==> config.mk <==
export PLATFORM = ihp-sg13g2
export DESIGN_NAME = tenyr_run_ctl
export DESIGN_NICKNAME = d
export VERILOG_FILES = /design/src/rtl/tenyr_run_ctl.sv
export SDC_FILE = /design/constraint.sdc
export NUM_CORES = 1
export LEC_CHECK = 0
export ABC_AREA = 1
export BUFFER_PORTS_ARGS = -buffer_cell sg13g2_buf_2
export CELL_PAD_IN_SITES_DETAIL_PLACEMENT = 1
export CELL_PAD_IN_SITES_GLOBAL_PLACEMENT = 1
export CORE_MARGIN = 20
export CORE_UTILIZATION = 35
export DETAILED_ROUTE_END_ITERATION = 10
export PLACE_DENSITY = 0.7
export SYNTH_ARGS = -nofsm -noshare
export SYNTH_HDL_FRONTEND = slang
export SYNTH_SLANG_ARGS = --single-unit
==> constraint.sdc <==
create_clock -name clk -period 3.19 [get_ports clk]
set_input_delay 0.319 -clock clk [delete_from_list [all_inputs] [get_ports clk]]
set_output_delay 0.319 -clock clk [all_outputs]
set_load 0.01 [all_outputs]
==> src/rtl/tenyr_run_ctl.sv <==
//------------------------------------------------------------------------------
// tenyr_run_ctl
//   Power-up sequencer, halt-bus merge and debugger stop/single-step control
//   for the Tenyr core, with a count of cycles in which the core ran.
//   Revision: 1.0
//------------------------------------------------------------------------------
`default_nettype none

`ifndef HALTBUSWIDTH
`define HALTBUSWIDTH 2
`endif

module tenyr_run_ctl #(
    parameter int RESET_CYCLES = 40,
    parameter int PRIME_CYCLES = 10,
    parameter int NSRC         = `HALTBUSWIDTH
) (
    input  logic            clk,
    input  logic            reset_n,
    input  logic [NSRC-1:0] halt_in,
    input  logic            dbg_halt,
    input  logic            step_req,
    output logic            step_ack,
    output logic            cpu_reset_n,
    output logic            halt,
    output logic [2:0]      state,
    output logic [31:0]     run_count
);

    typedef enum logic [2:0] {
        S_RESET   = 3'd0,
        S_PRIME   = 3'd1,
        S_RUN     = 3'd2,
        S_STOPPED = 3'd3,
        S_STEP    = 3'd4
    } state_t;

    localparam logic [15:0] c_reset_load = 16'(RESET_CYCLES - 1);
    localparam logic [15:0] c_prime_load = 16'(PRIME_CYCLES - 1);

    state_t      r_state;
    logic [15:0] r_cnt;
    logic        r_step_q;
    logic        r_ack;
    logic        r_cpu_rst_n;
    logic        r_halt;
    logic [31:0] r_run_count;

    logic w_any;
    logic w_step_edge;

    assign w_any       = |halt_in;
    assign w_step_edge = step_req & ~r_step_q;

    always_ff @(posedge clk or negedge reset_n) begin
        if (!reset_n) begin
            r_state     <= S_RESET;
            r_cnt       <= c_reset_load;
            r_step_q    <= 1'b0;
            r_ack       <= 1'b0;
            r_cpu_rst_n <= 1'b0;
            r_halt      <= 1'b1;
            r_run_count <= 32'd0;
        end else begin
            r_step_q <= step_req;
            r_ack    <= 1'b0;
            if (!r_halt && r_cpu_rst_n) begin
                r_run_count <= r_run_count + 32'd1;
            end

            case (r_state)
                S_PRIME: begin
                    r_cpu_rst_n <= 1'b1;
                    r_halt      <= 1'b1;
                    if (r_cnt == 16'd0) begin
                        if (dbg_halt) begin
                            r_state <= S_STOPPED;
                        end else begin
                            r_state <= S_RUN;
                            r_halt  <= w_any;
                        end
                    end else begin
                        r_cnt <= r_cnt - 16'd1;
                    end
                end

                S_RUN: begin
                    if (dbg_halt) begin
                        r_state <= S_STOPPED;
                        r_halt  <= 1'b1;
                    end else begin
                        r_halt <= w_any;
                    end
                end

                // Releasing the debugger wins over a coincident step edge.
                S_STOPPED: begin
                    r_halt <= 1'b1;
                    if (!dbg_halt) begin
                        r_state <= S_RUN;
                        r_halt  <= w_any;
                    end else if (w_step_edge) begin
                        r_state <= S_STEP;
                    end
                end

                // halt low here means the single run cycle just happened.
                S_STEP: begin
                    if (!r_halt) begin
                        r_halt  <= 1'b1;
                        r_ack   <= 1'b1;
                        r_state <= S_STOPPED;
                    end else if (!w_any) begin
                        r_halt <= 1'b0;
                    end
                end

                default: begin
                    r_cpu_rst_n <= 1'b0;
                    r_halt      <= 1'b1;
                    if (r_cnt == 16'd0) begin
                        r_state     <= S_PRIME;
                        r_cnt       <= c_prime_load;
                        r_cpu_rst_n <= 1'b1;
                    end else begin
                        r_cnt <= r_cnt - 16'd1;
                    end
                end
            endcase
        end
    end

    assign step_ack    = r_ack;
    assign cpu_reset_n = r_cpu_rst_n;
    assign halt        = r_halt;
    assign state       = r_state;
    assign run_count   = r_run_count;

endmodule

`default_nettype wire

==> ihp-sg13g2_excerpts/config.mk <==
# From ihp-sg13g2/config.mk (excerpt)
# A value set with ?= is a default, which the design's own settings replace.
export DONT_USE_CELLS += \
sg13g2_lgcp_1 \
sg13g2_sighold \
sg13g2_slgcp_1 \
sg13g2_dfrbp_2
export IO_PLACER_V ?= Metal2
export IO_PLACER_H ?= Metal3
export MIN_ROUTING_LAYER    ?= Metal2
export MAX_ROUTING_LAYER    ?= Metal5
==> ihp-sg13g2_excerpts/tech.lef <==
# From ihp-sg13g2/lef/sg13g2_tech.lef (excerpt)
LAYER Metal2
  TYPE ROUTING ;
  DIRECTION VERTICAL ;
  PITCH 0.48 ;
  WIDTH 0.20 ;
END Metal2
LAYER Metal3
  TYPE ROUTING ;
  DIRECTION HORIZONTAL ;
  PITCH 0.42 ;
  WIDTH 0.20 ;
END Metal3
LAYER Metal4
  TYPE ROUTING ;
  DIRECTION VERTICAL ;
  PITCH 0.48 ;
  WIDTH 0.20 ;
END Metal4
LAYER Metal5
  TYPE ROUTING ;
  DIRECTION HORIZONTAL ;
  PITCH 0.42 ;
  WIDTH 0.20 ;
END Metal5
# From ihp-sg13g2/lef/sg13g2_stdcell.lef (excerpt)
SITE CoreSite
  CLASS CORE ;
  SIZE 0.48 BY 3.78 ;
END CoreSite
==> ihp-sg13g2_excerpts/setRC.tcl <==
# From ihp-sg13g2/setRC.tcl (excerpt)
# Resistance in kohm and capacitance in pF, per um of wire. Final timing uses extracted values instead.
set_layer_rc -layer Metal2 -resistance 2.53519E-03 -capacitance 1.69121E-04
set_layer_rc -layer Metal3 -resistance 1.54329E-03 -capacitance 1.82832E-04
set_layer_rc -layer Metal4 -resistance 6.31424E-04 -capacitance 1.66454E-04
set_layer_rc -layer Metal5 -resistance 6.84051E-04 -capacitance 8.57431E-05
set_wire_rc -signal -resistance 2.07259E-03 -capacitance 1.73072E-04
set_wire_rc -clock -resistance 2.48603E-03 -capacitance 1.44812E-04
==> ihp-sg13g2_excerpts/cells.lib <==
/* Parts of the Liberty data used for synthesis and timing (excerpt, values as in the source). It
   holds, for a selection of cell families, the type with the most total area after synthesis (run
   1). It also covers part of the worst setup path after layout (run 1). Some of that path's arcs
   have their delay table, with only the index points near the path's slews and loads. Everything
   else is left out. */
/* ihp-sg13g2/lib/sg13g2_stdcell_typ_1p20V_25C.lib */
library (sg13g2_stdcell_typ_1p20V_25C) {
  delay_model : table_lookup;
  capacitive_load_unit (1,pf);
  leakage_power_unit : "1pW";
  time_unit : "1ns";
  voltage_unit : "1V";
  nom_temperature : 25;
  nom_voltage : 1.2;
  operating_conditions (sg13g2_stdcell_typ_1p20V_25C) {
    process : 1;
    temperature : 25;
    voltage : 1.2;
  }
  lu_table_template (TIMING_DELAY_7x7ds1) {
    variable_1 : input_net_transition;
    variable_2 : total_output_net_capacitance;
  }
  cell (sg13g2_dfrbpq_1) {
    area : 48.9888;
    cell_leakage_power : 510.516;
    pin (Q) {
      direction : "output";
      function : "IQ";
      timing () {
        related_pin : "CLK";
        timing_sense : non_unate;
        timing_type : rising_edge;
        cell_rise (TIMING_DELAY_7x7ds1) {
          index_1 ("0.0186, 0.0966");
          index_2 ("0.001, 0.0234");
          values ( \
            "0.156312, 0.221556", \
            "0.193883, 0.259702" \
          );
        }
      }
    }
    pin (CLK) {
      direction : "input";
      capacitance : 0.00276968;
    }
    pin (D) {
      direction : "input";
      capacitance : 0.00141962;
    }
    pin (RESET_B) {
      direction : "input";
      capacitance : 0.00508666;
    }
    ff (IQ,IQN) {
      clear : "RESET_B'";
      clocked_on : "CLK";
      next_state : "D";
    }
  }
  cell (sg13g2_inv_1) {
    area : 5.4432;
    cell_leakage_power : 63.0032;
    pin (Y) {
      direction : "output";
      function : "!(A)";
      timing () {
        related_pin : "A";
        timing_sense : negative_unate;
        timing_type : combinational;
        cell_fall (TIMING_DELAY_7x7ds1) {
          index_1 ("0.0186, 0.0966, 0.174");
          index_2 ("0.001, 0.0234");
          values ( \
            "0.0198838, 0.0721482", \
            "0.0396842, 0.11785", \
            "0.0504068, 0.151895" \
          );
        }
      }
    }
    pin (A) {
      direction : "input";
      capacitance : 0.00286745;
    }
  }
  cell (sg13g2_nand2_1) {
    area : 7.2576;
    cell_leakage_power : 81.2456;
    pin (Y) {
      direction : "output";
      function : "!(A*B)";
      timing () {
        related_pin : "B";
        timing_sense : negative_unate;
        timing_type : combinational;
        cell_rise (TIMING_DELAY_7x7ds1) {
          index_1 ("0.0186, 0.0966");
          index_2 ("0.001, 0.0234");
          values ( \
            "0.0264791, 0.090237", \
            "0.0522366, 0.133473" \
          );
        }
      }
    }
    pin (A) {
      direction : "input";
      capacitance : 0.00288593;
    }
    pin (B) {
      direction : "input";
      capacitance : 0.00297812;
    }
  }
  cell (sg13g2_nand3_1) {
    area : 9.072;
    pin (Y) {
      direction : "output";
      function : "!(A*B*C)";
      timing () {
        related_pin : "A";
        timing_sense : negative_unate;
        timing_type : combinational;
        cell_fall (TIMING_DELAY_7x7ds1) {
          index_1 ("0.0966, 0.174, 0.3294");
          index_2 ("0.001, 0.0234");
          values ( \
            "0.0694206, 0.217081", \
            "0.0856332, 0.252329", \
            "0.108146, 0.311207" \
          );
        }
      }
    }
    pin (A) {
      direction : "input";
      capacitance : 0.00287977;
    }
    pin (B) {
      direction : "input";
      capacitance : 0.00300949;
    }
    pin (C) {
      direction : "input";
      capacitance : 0.00297917;
    }
  }
  cell (sg13g2_nand4_1) {
    area : 10.8864;
    pin (Y) {
      direction : "output";
      function : "!(A*B*C*D)";
      timing () {
        related_pin : "A";
        timing_sense : negative_unate;
        timing_type : combinational;
        cell_fall (TIMING_DELAY_7x7ds1) {
          index_1 ("0.0966, 0.174, 0.3294");
          index_2 ("0.001, 0.0234, 0.039");
          values ( \
            "0.0832838, 0.269501, 0.392465", \
            "0.101703, 0.302745, 0.426483", \
            "0.128065, 0.362824, 0.492718" \
          );
        }
      }
    }
    pin (A) {
      direction : "input";
      capacitance : 0.00287103;
    }
    pin (B) {
      direction : "input";
      capacitance : 0.00301034;
    }
    pin (C) {
      direction : "input";
      capacitance : 0.00302907;
    }
    pin (D) {
      direction : "input";
      capacitance : 0.00299934;
    }
  }
  cell (sg13g2_nor3_2) {
    area : 16.3296;
    pin (Y) {
      direction : "output";
      function : "!(A+B+C)";
      timing () {
        related_pin : "A";
        timing_sense : negative_unate;
        timing_type : combinational;
        cell_rise (TIMING_DELAY_7x7ds1) {
          index_1 ("0.0186, 0.0966, 0.174");
          index_2 ("0.001, 0.0468, 0.078");
          values ( \
            "0.0698204, 0.274513, 0.411829", \
            "0.0948904, 0.301871, 0.439684", \
            "0.109775, 0.323608, 0.461461" \
          );
        }
      }
      timing () {
        related_pin : "C";
        timing_sense : negative_unate;
        timing_type : combinational;
        cell_rise (TIMING_DELAY_7x7ds1) {
          index_1 ("0.0966, 0.174, 0.3294, 0.6408, 1.263");
          index_2 ("0.001, 0.0468");
          values ( \
            "0.0695274, 0.282839", \
            "0.0837911, 0.313448", \
            "0.103388, 0.372808", \
            "0.131708, 0.469908", \
            "0.171893, 0.606864" \
          );
        }
      }
    }
    pin (A) {
      direction : "input";
      capacitance : 0.00575969;
    }
    pin (B) {
      direction : "input";
      capacitance : 0.0057518;
    }
    pin (C) {
      direction : "input";
      capacitance : 0.00557185;
    }
  }
  cell (sg13g2_xnor2_1) {
    area : 14.5152;
    cell_leakage_power : 194.767;
    pin (Y) {
      direction : "output";
      function : "!(A^B)";
    }
    pin (A) {
      direction : "input";
      capacitance : 0.00562179;
    }
    pin (B) {
      direction : "input";
      capacitance : 0.00508831;
    }
  }
}
# The excerpt's cells in the synthesized netlist (run 1)

Instances and area:

| library cell     | count | area (µm²) |
|---|---|---|
| dfrbpq_1         | 55    | 2694.4 |
| nand2_1          | 34    | 246.8 |
| xnor2_1          | 15    | 217.7 |
| inv_1            | 38    | 206.8 |
| nand3_1          | 14    | 127.0 |
| nand4_1          | 7     | 76.2 |
| nor3_2           | 4     | 65.3 |
| other types (14) | 98    | 925.3 |
| all cells        | 265   | 4559.5 |

# Worst setup path after layout (run 1), arc by arc

Loads are pin plus wire capacitance. Wire resistance can move a delay away from a plain table lookup.

Kind: flip-flop to flip-flop
Clock arrival at the launching flip-flop: 0.2270 ns

Arcs:

| library cell | timing arc | edge in and out | wire delay to the input (ns) | slew at the input (ns) | fanout | load (pF) | cell delay (ns) |
|---|---|---|---|---|---|---|---|
| dfrbpq_1     | CLK -> Q   | rise -> rise    | 0.0000                       | 0.0451                 | 3      | 0.0168    | 0.2152 |
| inv_1        | A -> Y     | rise -> fall    | 0.0002                       | 0.0763                 | 2      | 0.0108    | 0.0657 |
| nor3_2       | A -> Y     | fall -> rise    | 0.0001                       | 0.0492                 | 4      | 0.0186    | 0.1588 |
| nand4_1      | A -> Y     | rise -> fall    | 0.0002                       | 0.1509                 | 6      | 0.0279    | 0.3285 |
| nor3_2       | C -> Y     | fall -> rise    | 0.0004                       | 0.3312                 | 5      | 0.0261    | 0.2512 |
| nand4_1      | A -> Y     | rise -> fall    | 0.0005                       | 0.2308                 | 3      | 0.0185    | 0.2776 |
| nor3_2       | C -> Y     | fall -> rise    | 0.0002                       | 0.2537                 | 3      | 0.0187    | 0.1902 |
| nand3_1      | A -> Y     | rise -> fall    | 0.0002                       | 0.1743                 | 3      | 0.0159    | 0.1967 |
| nor3_2       | C -> Y     | fall -> rise    | 0.0001                       | 0.1701                 | 4      | 0.0193    | 0.1745 |
| nand3_1      | A -> Y     | rise -> fall    | 0.0003                       | 0.1664                 | 1      | 0.0042    | 0.1078 |
| nand2_1      | B -> Y     | fall -> rise    | 0.0000                       | 0.0820                 | 1      | 0.0021    | 0.0511 |

Data arrival time: 2.2465 ns
Data required time: 3.3068 ns
Slack: 1.0603 ns

==> impl_metrics.yaml, run 1 <==
outcome:
  status: "completed"
power:
  switchingPower_w: 0.000431
  cellLeakagePower_nw: 449
  p_clk_share_pct: 13.3
  power_density_mw_per_mm2: 356
  p_sw_share_pct: 23.5
  combPwrFrac_pct: 20.4
  ir_drop_mv: 4.79
  internal_power_w: 0.00140
  pwr-share-seq_pct: 66.3
finish:
  area.growth.synth_to_final_pct: 12.8
  nets: 333
  fill_cells: 875
  layout-drive-gt1-share_pct: 17.5
  fin_util_pct: 41.2
  ff_latch_area_mm2: 0.00269
  n_antenna_cell: 0
  multiInputGateArea_mm2: 0.00165
floorplanning:
  die_w_um: 154
  num_rows: 29
  core_area_mm2: 0.0125
  initial_core_util_pct: 36.6
  die_area_mm2: 0.0238
  io_pins: 44
  taps: 0
  dieHeight_um: 154
min_path:
  hold_end: "r_step_q$_DFF_PN0_"
  hold_depth: 1
  min_from: "step_req"
  hold_path_class: "in -> reg"
worst_setup_path:
  critical_path_class: "reg -> reg"
  cp_common_cell: "nor3_2"
  r2r_cells: 10
  cp_num_buf_inv: 1
  critPathRequiredTime_ns: 3.31
  cp_slowest_cell: "nand4_1"
  cp_top_family: "simple AND/OR/NAND/NOR gates"
  critPathCaptureType: "flop"
  slowest_delay_ns: 0.33
  crit_chain: "inv_1 > nor3_2 > nand4_1 > nor3_2 > nand4_1 > nor3_2 > nand3_1 > nor3_2 > nand3_1 > nand2_1"
  start_kind: "flop"
  r2r-start: "run_count[0]$_DFFE_PN0P_"
  crit_fanout: 6
  worst_r2r_endpoint: "run_count[24]$_DFFE_PN0P_"
  rrSetupSlack_ns: 1.06
  cp.arrival_ns: 2.25
placed_design:
  dp_hpwl_um: 6240
  port_buffers: 43
  pre_cts_slack_ns: 1.07
  gp_congestion: 0.481
synth:
  netlist_instances: 265
  syn_area_mm2: 0.00456
  yosys_warnings: 1
  syn_avg_cell_area_um2: 17.2
  synth_ff_type: "dfrbpq_1"
  ys_seq_area_share_pct: 59.1
  yosys_register_bits: 55
  synth_cell_types: 21
  syn_nets: 271
routing:
  routed_via_density: 5.65
  ant_nets: 0
  drtIter0Drc: 44
  drt_first_pass_iters: 4
  wl_um: 7840
  vias: 1841
  remaining_drc_errors: 0
  avgRoutedWirePerCell_um: 24.1
sta:
  relSlewSlack_pct: 86.8
  fmax_mhz: 470
  tightestPinTransition_ns: 0.331
  fin_skew_ns: 0.00486
  fin_setup_tns_ns: 0
  layout_min_cycle_time_ns: 2.13
  maxSlewViolCount: 0
  hold_violations: 0
  min_period_over_period_pct: 66.8
  setup_viol: 0
  postLayoutSetupSlackWorst_ns: 1.06
  rsz0062_at_grt: "false"
  drv_fanout: 0
clock_network:
  clkLatencyLatePin_ns: 0.23
  htreeDepth: 3
  cts_buffer_depth: 2
  cts_resized: 0
  clkSlewWorstSetupHoldPaths_ns: 0.05
  cts_hold_buf: 0
  cts_setup_buffers: 0
  clkSinkCount: 55
  cts_root_buf: "buf_4"
  cts_tree: "done"
  cts_buffers: 9
global_route:
  grt_max_degree: 9
  grt_pass1_wl_um: 12900
  first_global_vias: 2071
  antenna_found_initial: 0
  grt_overflow: 0
  grt_use_total_pct: 4.79
job:
  drv_cap: 0
==> cells by family (layout without fill, tap and decap cells) <==
| group | after synthesis | in the layout | synth area share (%) |
|---|---|---|---|
| XOR/XNOR | 26 | 26 | 8.28 |
| flip-flops | 55 | 55 | 59.1 |
| AND/OR/NAND/NOR | 116 | 116 | 22.0 |
| buffers and inverters | 39 | 100 | 4.70 |
| AO/OA/AOI/OAI | 29 | 29 | 5.93 |
==> final cells by class <==
cell class                 instances  area share (%)
sequential                        55            52.4
clock inverter                     1           0.106
inverter                          38            4.02
multi-input combinational        171            32.1
clock buffer                       9            2.54
timing repair buffer              52            8.85
==> worst max path at each step <==
stage / start / to / slack, ns / depth (start not counted)
2_1_floorplan: run_count[0]$_DFFE_PN0P_ / run_count[24]$_DFFE_PN0P_ / 1.42 / 11
3_3_place_gp: run_count[0]$_DFFE_PN0P_ / run_count[24]$_DFFE_PN0P_ / 1.09 / 11
3_5_place_dp: run_count[0]$_DFFE_PN0P_ / run_count[24]$_DFFE_PN0P_ / 1.07 / 11
4_1_cts: run_count[0]$_DFFE_PN0P_ / run_count[24]$_DFFE_PN0P_ / 1.05 / 10
5_1_grt: run_count[0]$_DFFE_PN0P_ / run_count[24]$_DFFE_PN0P_ / 0.80 / 10
6_report: run_count[0]$_DFFE_PN0P_ / run_count[24]$_DFFE_PN0P_ / 1.06 / 10
==> power by group through the flow <==
stage	clock network (W)	registers, W	logic (W)
2_1_floorplan	0	0.00122	0.000252
3_3_place_gp	0	0.00123	0.000372
3_5_place_dp	0	0.00123	0.000380
4_1_cts	0.000254	0.00122	0.000383
5_1_grt	0.000275	0.00123	0.000434
6_report	0.000245	0.00121	0.000374
==> state kept, by name, indices dropped and copies added, names as in the netlist <==
register and count:
cpu_reset_n 1, r_cnt 16, step_ack 1, r_step_q 1
run_count 32, state 3, halt 1
==> cell usage after synthesis, drive strengths merged (2+ instances only) <==
| cell | n | share of area, % |
|---|---|---|
| nand3 | 14 | 2.8 |
| nor2 | 23 | 3.7 |
| nor3 | 16 | 3.8 |
| xnor2 | 15 | 4.8 |
| xor2 | 11 | 3.5 |
| inv | 38 | 4.5 |
| nor4 | 4 | 0.96 |
| dfrbpq | 55 | 59 |
| nand2 | 35 | 5.7 |
| nand4 | 7 | 1.7 |
| a21oi | 18 | 3.6 |
| o21ai | 9 | 1.8 |
| and2 | 2 | 0.40 |
| nand2b | 6 | 1.2 |
| nor2b | 8 | 1.6 |
==> metrics by stage <==
stage / cells / hold WS, ns / cell area [um2] / power (W)
2_1_floorplan: 265 / 0.257 / 4560 / 0.00147
3_3_place_gp: 316 / 0.271 / 5010 / 0.00160
3_5_place_dp: 316 / 0.273 / 5010 / 0.00161
4_1_cts: 326 / 0.167 / 5140 / 0.00185
5_1_grt: 326 / 0.152 / 5140 / 0.00194
6_report: 326 / 0.182 / 5140 / 0.00183
==> layer usage <==
metal | GRT usage [%] | vias up | wire length [um]
Metal5 | 0 | - | 0
Metal4 | 0 | 0 | 4
Metal3 | 7.47 | 2 | 3450
Metal2 | 12.3 | 812 | 4390
Metal1 | - | 1027 | -
==> cell usage in the layout (no fill, tap or decap) <==
master,n
nor3_1,12
xor2_1,11
nor2_1,23
nand3b_1,1
xnor2_1,15
a21oi_1,18
nand2b_1,6
nand3_1,14
nand4_1,7
buf_4,9
nor4_1,4
nand2_2,1
and2_1,2
nor3_2,4
inv_1,39
a22oi_1,1
nor2b_1,8
a221oi_1,1
o21ai_1,9
buf_2,43
buf_1,9
dfrbpq_1,55
nand2_1,34
==> worst register-to-register path: cells and delay by family (launching register included) <==
family | cells | stage delay, ns
AND/OR/NAND/NOR | 9 | 1.74
buffers and inverters | 1 | 0.07
flip-flops | 1 | 0.22
(Power assumes the default switching activity.)
==> run 2: changes to the inputs <==
--- a/config.mk
+++ b/config.mk
@@ -12,7 +12,7 @@
 export CORE_MARGIN = 20
 export CORE_UTILIZATION = 35
 export DETAILED_ROUTE_END_ITERATION = 10
-export PLACE_DENSITY = 0.7
+export PLACE_DENSITY = 0.72
 export SYNTH_ARGS = -nofsm -noshare
 export SYNTH_HDL_FRONTEND = slang
 export SYNTH_SLANG_ARGS = --single-unit
==> constraint.sdc (replaced) <==
create_clock -name clk -period 1.95 [get_ports clk]
set_input_delay 0.195 -clock clk [delete_from_list [all_inputs] [get_ports clk]]
set_output_delay 0.195 -clock clk [all_outputs]
set_load 0.01 [all_outputs]
==> run 2 against run 1 <==
Flip-flop and latch count unchanged. Total power is 66% higher. Fmax up 21%. Non-clock buffer count up 13. Cell count grew 4.0%. Sequential share of layout area is 1.2 points lower. Largest cell class unchanged.
==> impl_metrics.yaml, run 2 (same netlist as run 1, synthesis figures left out) <==
outcome:
  status: "completed"
power:
  ir_drop_mv: 6.43
  finalPower_w: 0.00304
  power_density_mw_per_mm2: 577
  cellLeakagePower_nw: 438
worst_setup_path:
  startpoint: "run_count[3]$_DFFE_PN0P_"
  cp_top_family: "simple AND/OR/NAND/NOR gates"
  cp.arrival_ns: 1.89
  start_kind: "flop"
  worst_r2r_endpoint: "run_count[24]$_DFFE_PN0P_"
  rrSetupSlack_ns: 0.19
  cp_slowest_cell: "dfrbpq_1"
  critPathRequiredTime_ns: 2.07
  r2r_cells: 11
  crit_path_end: "run_count[24]$_DFFE_PN0P_"
  slowest_delay_ns: 0.22
  crit_fanout: 5
  critical_path_class: "reg -> reg"
  r2r-start: "run_count[3]$_DFFE_PN0P_"
  cp.depth: 11
  critPathCaptureType: "flop"
  cp_num_buf_inv: 1
  cp_common_cell: "nand2_1"
  crit_chain: "nand2_1 > inv_1 > nand4_1 > nor3_2 > nand4_1 > nor3_2 > nand3_1 > nor3_2 > nand2_1 > nand2_1 > nand2_1"
finish:
  largest_reg_flops: 32
  area.growth.synth_to_final_pct: 15.5
  layout-drive-gt1-share_pct: 18.3
  n_antenna_cell: 0
  final_cell_mix: "dfrbpq_1, buf_2, inv_1, nand2_1, nor2_1"
  nets: 346
  final_common_cell: "dfrbpq_1"
  final_cells: 339
placed_design:
  gp_congestion: 0.479
  dp_cells: 324
  dp_hpwl_um: 6670
  port_buffers: 43
  pre_cts_slack_ns: 0.160
sta:
  fin_hold_ws_ns: 0.0600
  drv_fanout: 0
  layout_min_cycle_time_ns: 1.76
  min_period_over_period_pct: 90.5
  setup_viol: 0
  fmax_mhz: 567
  fin_skew_ns: 0.00544
  postLayoutSetupSlackWorst_ns: 0.185
  hold_violations: 0
  tightestPinTransition_ns: 0.307
  relSlewSlack_pct: 87.7
  maxSlewViolCount: 0
clock_network:
  cts_hold_buf: 0
  cts_buffer_depth: 2
  clkSinkCount: 55
  clkLatencyLatePin_ns: 0.23
  htreeDepth: 3
  cts_root_buf: "buf_4"
  cts_buffers: 9
  cts_tree: "done"
  clkSlewWorstSetupHoldPaths_ns: 0.05
global_route:
  grt_max_degree: 9
  grt_overflow: 0
  grt_use_total_pct: 5.02
  first_global_vias: 2094
  grt_pass1_wl_um: 13500
  antenna_found_initial: 0
floorplanning:
  dieHeight_um: 154
  core_area_mm2: 0.0125
  io_pins: 44
  die_area_mm2: 0.0238
  initial_core_util_pct: 36.6
  die_w_um: 154
  num_rows: 29
  taps: 0
routing:
  drtIter0Drc: 58
  remaining_drc_errors: 0
  ant_nets: 0
  drt_first_pass_iters: 4
  routed_via_density: 5.73
  vias: 1943
  wl_um: 8420
  avgRoutedWirePerCell_um: 24.8
min_path:
  min_from: "step_req"
  hold_path_class: "in -> reg"
job:
  drv_cap: 0
[run 2: cell count changes in the layout (fill, tap and decap cells not counted)]
cell,before,now
buf_1,9,21
buf_2,43,44
nand2_1,34,33
nand2_2,1,2
nor3_1,12,9
nor3_2,4,7
[run 2: layout make-up]
class                           instances  area, um2
Timing Repair Buffer                   65        552
Sequential cell                        55       2690
Fill cell                             893       7200
Clock inverter                          1       5.44
Multi-Input combinational cell        171       1680
Inverter                               38        207
Clock buffer                            9        131
[run 2: what timing repair did]
item                       in CTS  in global routing
gates resized for setup         0                  4
setup buffers                   0                  5
setup endpoints to repair       0                 12
[run 2: routing by layer]
metal / up-vias / routed length (um) / GRT usage (%)
Metal1: 1049 / - / -
Metal2: 887 / 4700 / 12.9
Metal3: 7 / 3660 / 7.81
Metal4: 0 / 59 / 0
Metal5: - / 0 / 0
[run 2: how the worst min path moves through the flow]
| stage | to | slack (ns) | depth (start not counted) |
|---|---|---|---|
| 2_1_floorplan | r_step_q$_DFF_PN0_ | 0.23 | 0 |
| 3_3_place_gp | run_count[31]$_DFFE_PN0P_ | 0.27 | 1 |
| 3_5_place_dp | run_count[31]$_DFFE_PN0P_ | 0.27 | 1 |
| 4_1_cts | r_step_q$_DFF_PN0_ | 0.04 | 1 |
| 5_1_grt | r_step_q$_DFF_PN0_ | 0.03 | 1 |
| 6_report | r_step_q$_DFF_PN0_ | 0.06 | 1 |
[run 2: stage by stage]
step	setup TNS, ns	area (um2)	utilization, %
after floorplan	0	4560	-
after global placement	0	5070	40.6
after detailed placement	0	5070	40.6
after CTS	0	5200	41.7
after global routing	-0.0175	5270	42.2
final	0	5270	42.2
[run 2: report_power, final]
part	internal (W)	switching, W	total, W
clock network	0.000172	0.000229	0.000402
registers	0.00186	0.000125	0.00199
logic	0.000275	0.000373	0.000648
==> run 3: changes to the inputs <==
--- a/config.mk
+++ b/config.mk
@@ -5,14 +5,15 @@
 export SDC_FILE = /design/constraint.sdc
 export NUM_CORES = 1
 export LEC_CHECK = 0
-export ABC_AREA = 1
 export BUFFER_PORTS_ARGS = -buffer_cell sg13g2_buf_2
 export CELL_PAD_IN_SITES_DETAIL_PLACEMENT = 1
 export CELL_PAD_IN_SITES_GLOBAL_PLACEMENT = 1
 export CORE_MARGIN = 20
 export CORE_UTILIZATION = 35
 export DETAILED_ROUTE_END_ITERATION = 10
-export PLACE_DENSITY = 0.72
+export GPL_ROUTABILITY_DRIVEN = 0
+export PLACE_DENSITY = 0.71
+export REMOVE_ABC_BUFFERS = 1
 export SYNTH_ARGS = -nofsm -noshare
 export SYNTH_HDL_FRONTEND = slang
 export SYNTH_SLANG_ARGS = --single-unit
==> run 3 against run 2 <==
Count of clock-buffer cells in the layout stayed put. Worst setup slack improved by 0.19 ns. Final area grew 1.1%. Non-clock buffer count decreased by 4. Clock power rose by 1%. Register-to-register slack gained 0.19 ns. Critical path depth decreased by 5. Wire length fell by 0.61%. Largest cell class unchanged.
==> impl_metrics.yaml, run 3 <==
outcome:
  status: "completed"
worst_setup_path:
  rrSetupSlack_ns: 0.37
  cp.arrival_ns: 1.69
  r2r_cells: 6
  crit_fanout: 4
  worst_r2r_endpoint: "run_count[31]$_DFFE_PN0P_"
  start_kind: "flop"
  critical_path_class: "reg -> reg"
  r2r-start: "run_count[2]$_DFFE_PN0P_"
  critPathCaptureType: "flop"
  critPathRequiredTime_ns: 2.07
global_route:
  antenna_found_initial: 0
  metal4_usage_pct: 0
  grt_max_degree: 9
  grt_pass1_wl_um: 13400
  use_metal2_pct: 11.4
  grt_use_total_pct: 4.85
  top_usage_layer: "Metal2"
  grt_use_metal3_pct: 8.30
  grt_overflow: 0
  first_global_vias: 2146
synth:
  synth_area_leader_cell: "dfrbpq_1"
  synth_cell_types: 28
  synth_ff_type: "dfrbpq_1"
  yosys_register_bits: 55
  syn_avg_cell_area_um2: 18.6
  synth.most_common_cell: "dfrbpq_1"
  synth_area_leaders: "dfrbpq_1, xnor2_1, nand2_1"
  netlist_instances: 254
  syn_area_mm2: 0.00471
  synth_top_area_share_pct: 57.2
  yosys-top-cells-count: "dfrbpq_1, xnor2_1, nand2_1, nor2_1"
  yosys_warnings: 1
  ys_seq_area_share_pct: 57.2
floorplanning:
  die_w_um: 156
  die_area_mm2: 0.0243
  dieHeight_um: 156
  taps: 0
  core_area_mm2: 0.0127
  initial_core_util_pct: 37.2
  io_pins: 44
  num_rows: 29
min_path:
  min_from: "step_req"
  hold_depth: 1
  hold_path_class: "in -> reg"
  hold_end: "r_step_q$_DFF_PN0_"
routing:
  avgRoutedWirePerCell_um: 26.2
  drt_first_pass_iters: 4
  drtIter0Drc: 87
  vias: 1943
  wl_um: 8370
  routed_via_density: 6.09
  remaining_drc_errors: 0
  ant_nets: 0
sta:
  fin_hold_ws_ns: 0.0529
  hold_violations: 0
  relSlewSlack_pct: 85.2
  rsz0062_at_grt: "false"
  postLayoutSetupSlackWorst_ns: 0.375
  fmax_mhz: 635
  fin_setup_tns_ns: 0
  setup_viol: 0
  maxSlewViolCount: 0
  tightestPinTransition_ns: 0.371
  drv_fanout: 0
  min_period_over_period_pct: 80.8
  layout_min_cycle_time_ns: 1.58
  fin_skew_ns: 0.00700
finish:
  n_antenna_cell: 0
  final_cell_mix: "dfrbpq_1, buf_2, xnor2_1, nand2_1, nor2_1"
  final_common_cell: "dfrbpq_1"
  final_area_mm2: 0.00533
  nets: 326
  area.growth.synth_to_final_pct: 13.0
  layout-drive-gt1-share_pct: 17.9
  largest_reg_flops: 32
clock_network:
  clkSlewWorstSetupHoldPaths_ns: 0.05
  cts_setup_buffers: 0
  htreeDepth: 3
  cts_buffer_depth: 2
  clkLatencyLatePin_ns: 0.24
  clkSinkCount: 55
  cts_tree: "done"
  cts_resized: 0
  cts_root_buf: "buf_4"
  cts_buffers: 9
  cts_hold_buf: 0
power:
  cellLeakagePower_nw: 457
  power_density_mw_per_mm2: 522
  ir_drop_mv: 4.72
  finalPower_w: 0.00278
placed_design:
  pre_cts_slack_ns: 0.358
  dpl_cell_area_mm2: 0.00519
  port_buffers: 43
  dp_hpwl_um: 6600
job:
  drv_cap: 0
## run 3: through the flow
step | cells | util, %
5_1_grt | 319 | 42.0
3_5_place_dp | 309 | 40.9
6_report | 319 | 42.0
3_3_place_gp | 309 | 40.9
2_1_floorplan | 248 | -
4_1_cts | 319 | 42.0
## run 3: worst max-delay path by stage
stage,endpoint,start,slack (ns),depth (start not counted)
5_1_grt,run_count[31]$_DFFE_PN0P_,halt$_DFF_PN1_,0.18,6
2_1_floorplan,r_cnt[10]$_DFFE_PN0P_,r_cnt[9]$_DFFE_PN0P_,0.34,6
4_1_cts,run_count[31]$_DFFE_PN0P_,run_count[2]$_DFFE_PN0P_,0.35,6
3_5_place_dp,run_count[31]$_DFFE_PN0P_,run_count[1]$_DFFE_PN0P_,0.36,6
6_report,run_count[31]$_DFFE_PN0P_,run_count[2]$_DFFE_PN0P_,0.37,6
3_3_place_gp,run_count[31]$_DFFE_PN0P_,run_count[2]$_DFFE_PN0P_,0.44,6
## run 3: area by class of cell
cell class,count,area [um2]
Fill cell,869,7360
Inverter,13,70.8
Sequential cell,55,2690
Timing Repair Buffer,61,523
Clock inverter,1,5.44
Multi-Input combinational cell,180,1900
Clock buffer,9,131
## run 3: power breakdown
group	total [W]	switching, W	internal [W]
registers	0.00190	0.000117	0.00178
logic	0.000472	0.000263	0.000209
clock network	0.000406	0.000233	0.000172
total	0.00278	0.000613	0.00217
## run 3: layer usage
metal   part of all wire [%]  wire length (um)
Metal2                    52              4330
Metal3                    48              4020
Metal4                  0.24                20
Metal5                     0                 0
## run 3: logic make-up (layout without fill, tap and decap cells)
kind of cell | count (synthesis) | in the layout | synth area share [%]
AOI/OAI and AO/OA | 28 | 28 | 5.97
xor gates and xnor gates | 34 | 34 | 10.5
DFF | 55 | 55 | 57.2
buffers and inverters | 19 | 84 | 2.46
and+or+nand+nor | 111 | 111 | 21.2
muxes | 7 | 7 | 2.70
## run 3: critical path, cell delays in order, from the launching register on
cell	delay (ns)
dfrbpq_1	0.23
nand3_1	0.16
nor4_2	0.25
nand4_1	0.26
nor4_2	0.27
nand4_1	0.18
xnor2_1	0.11
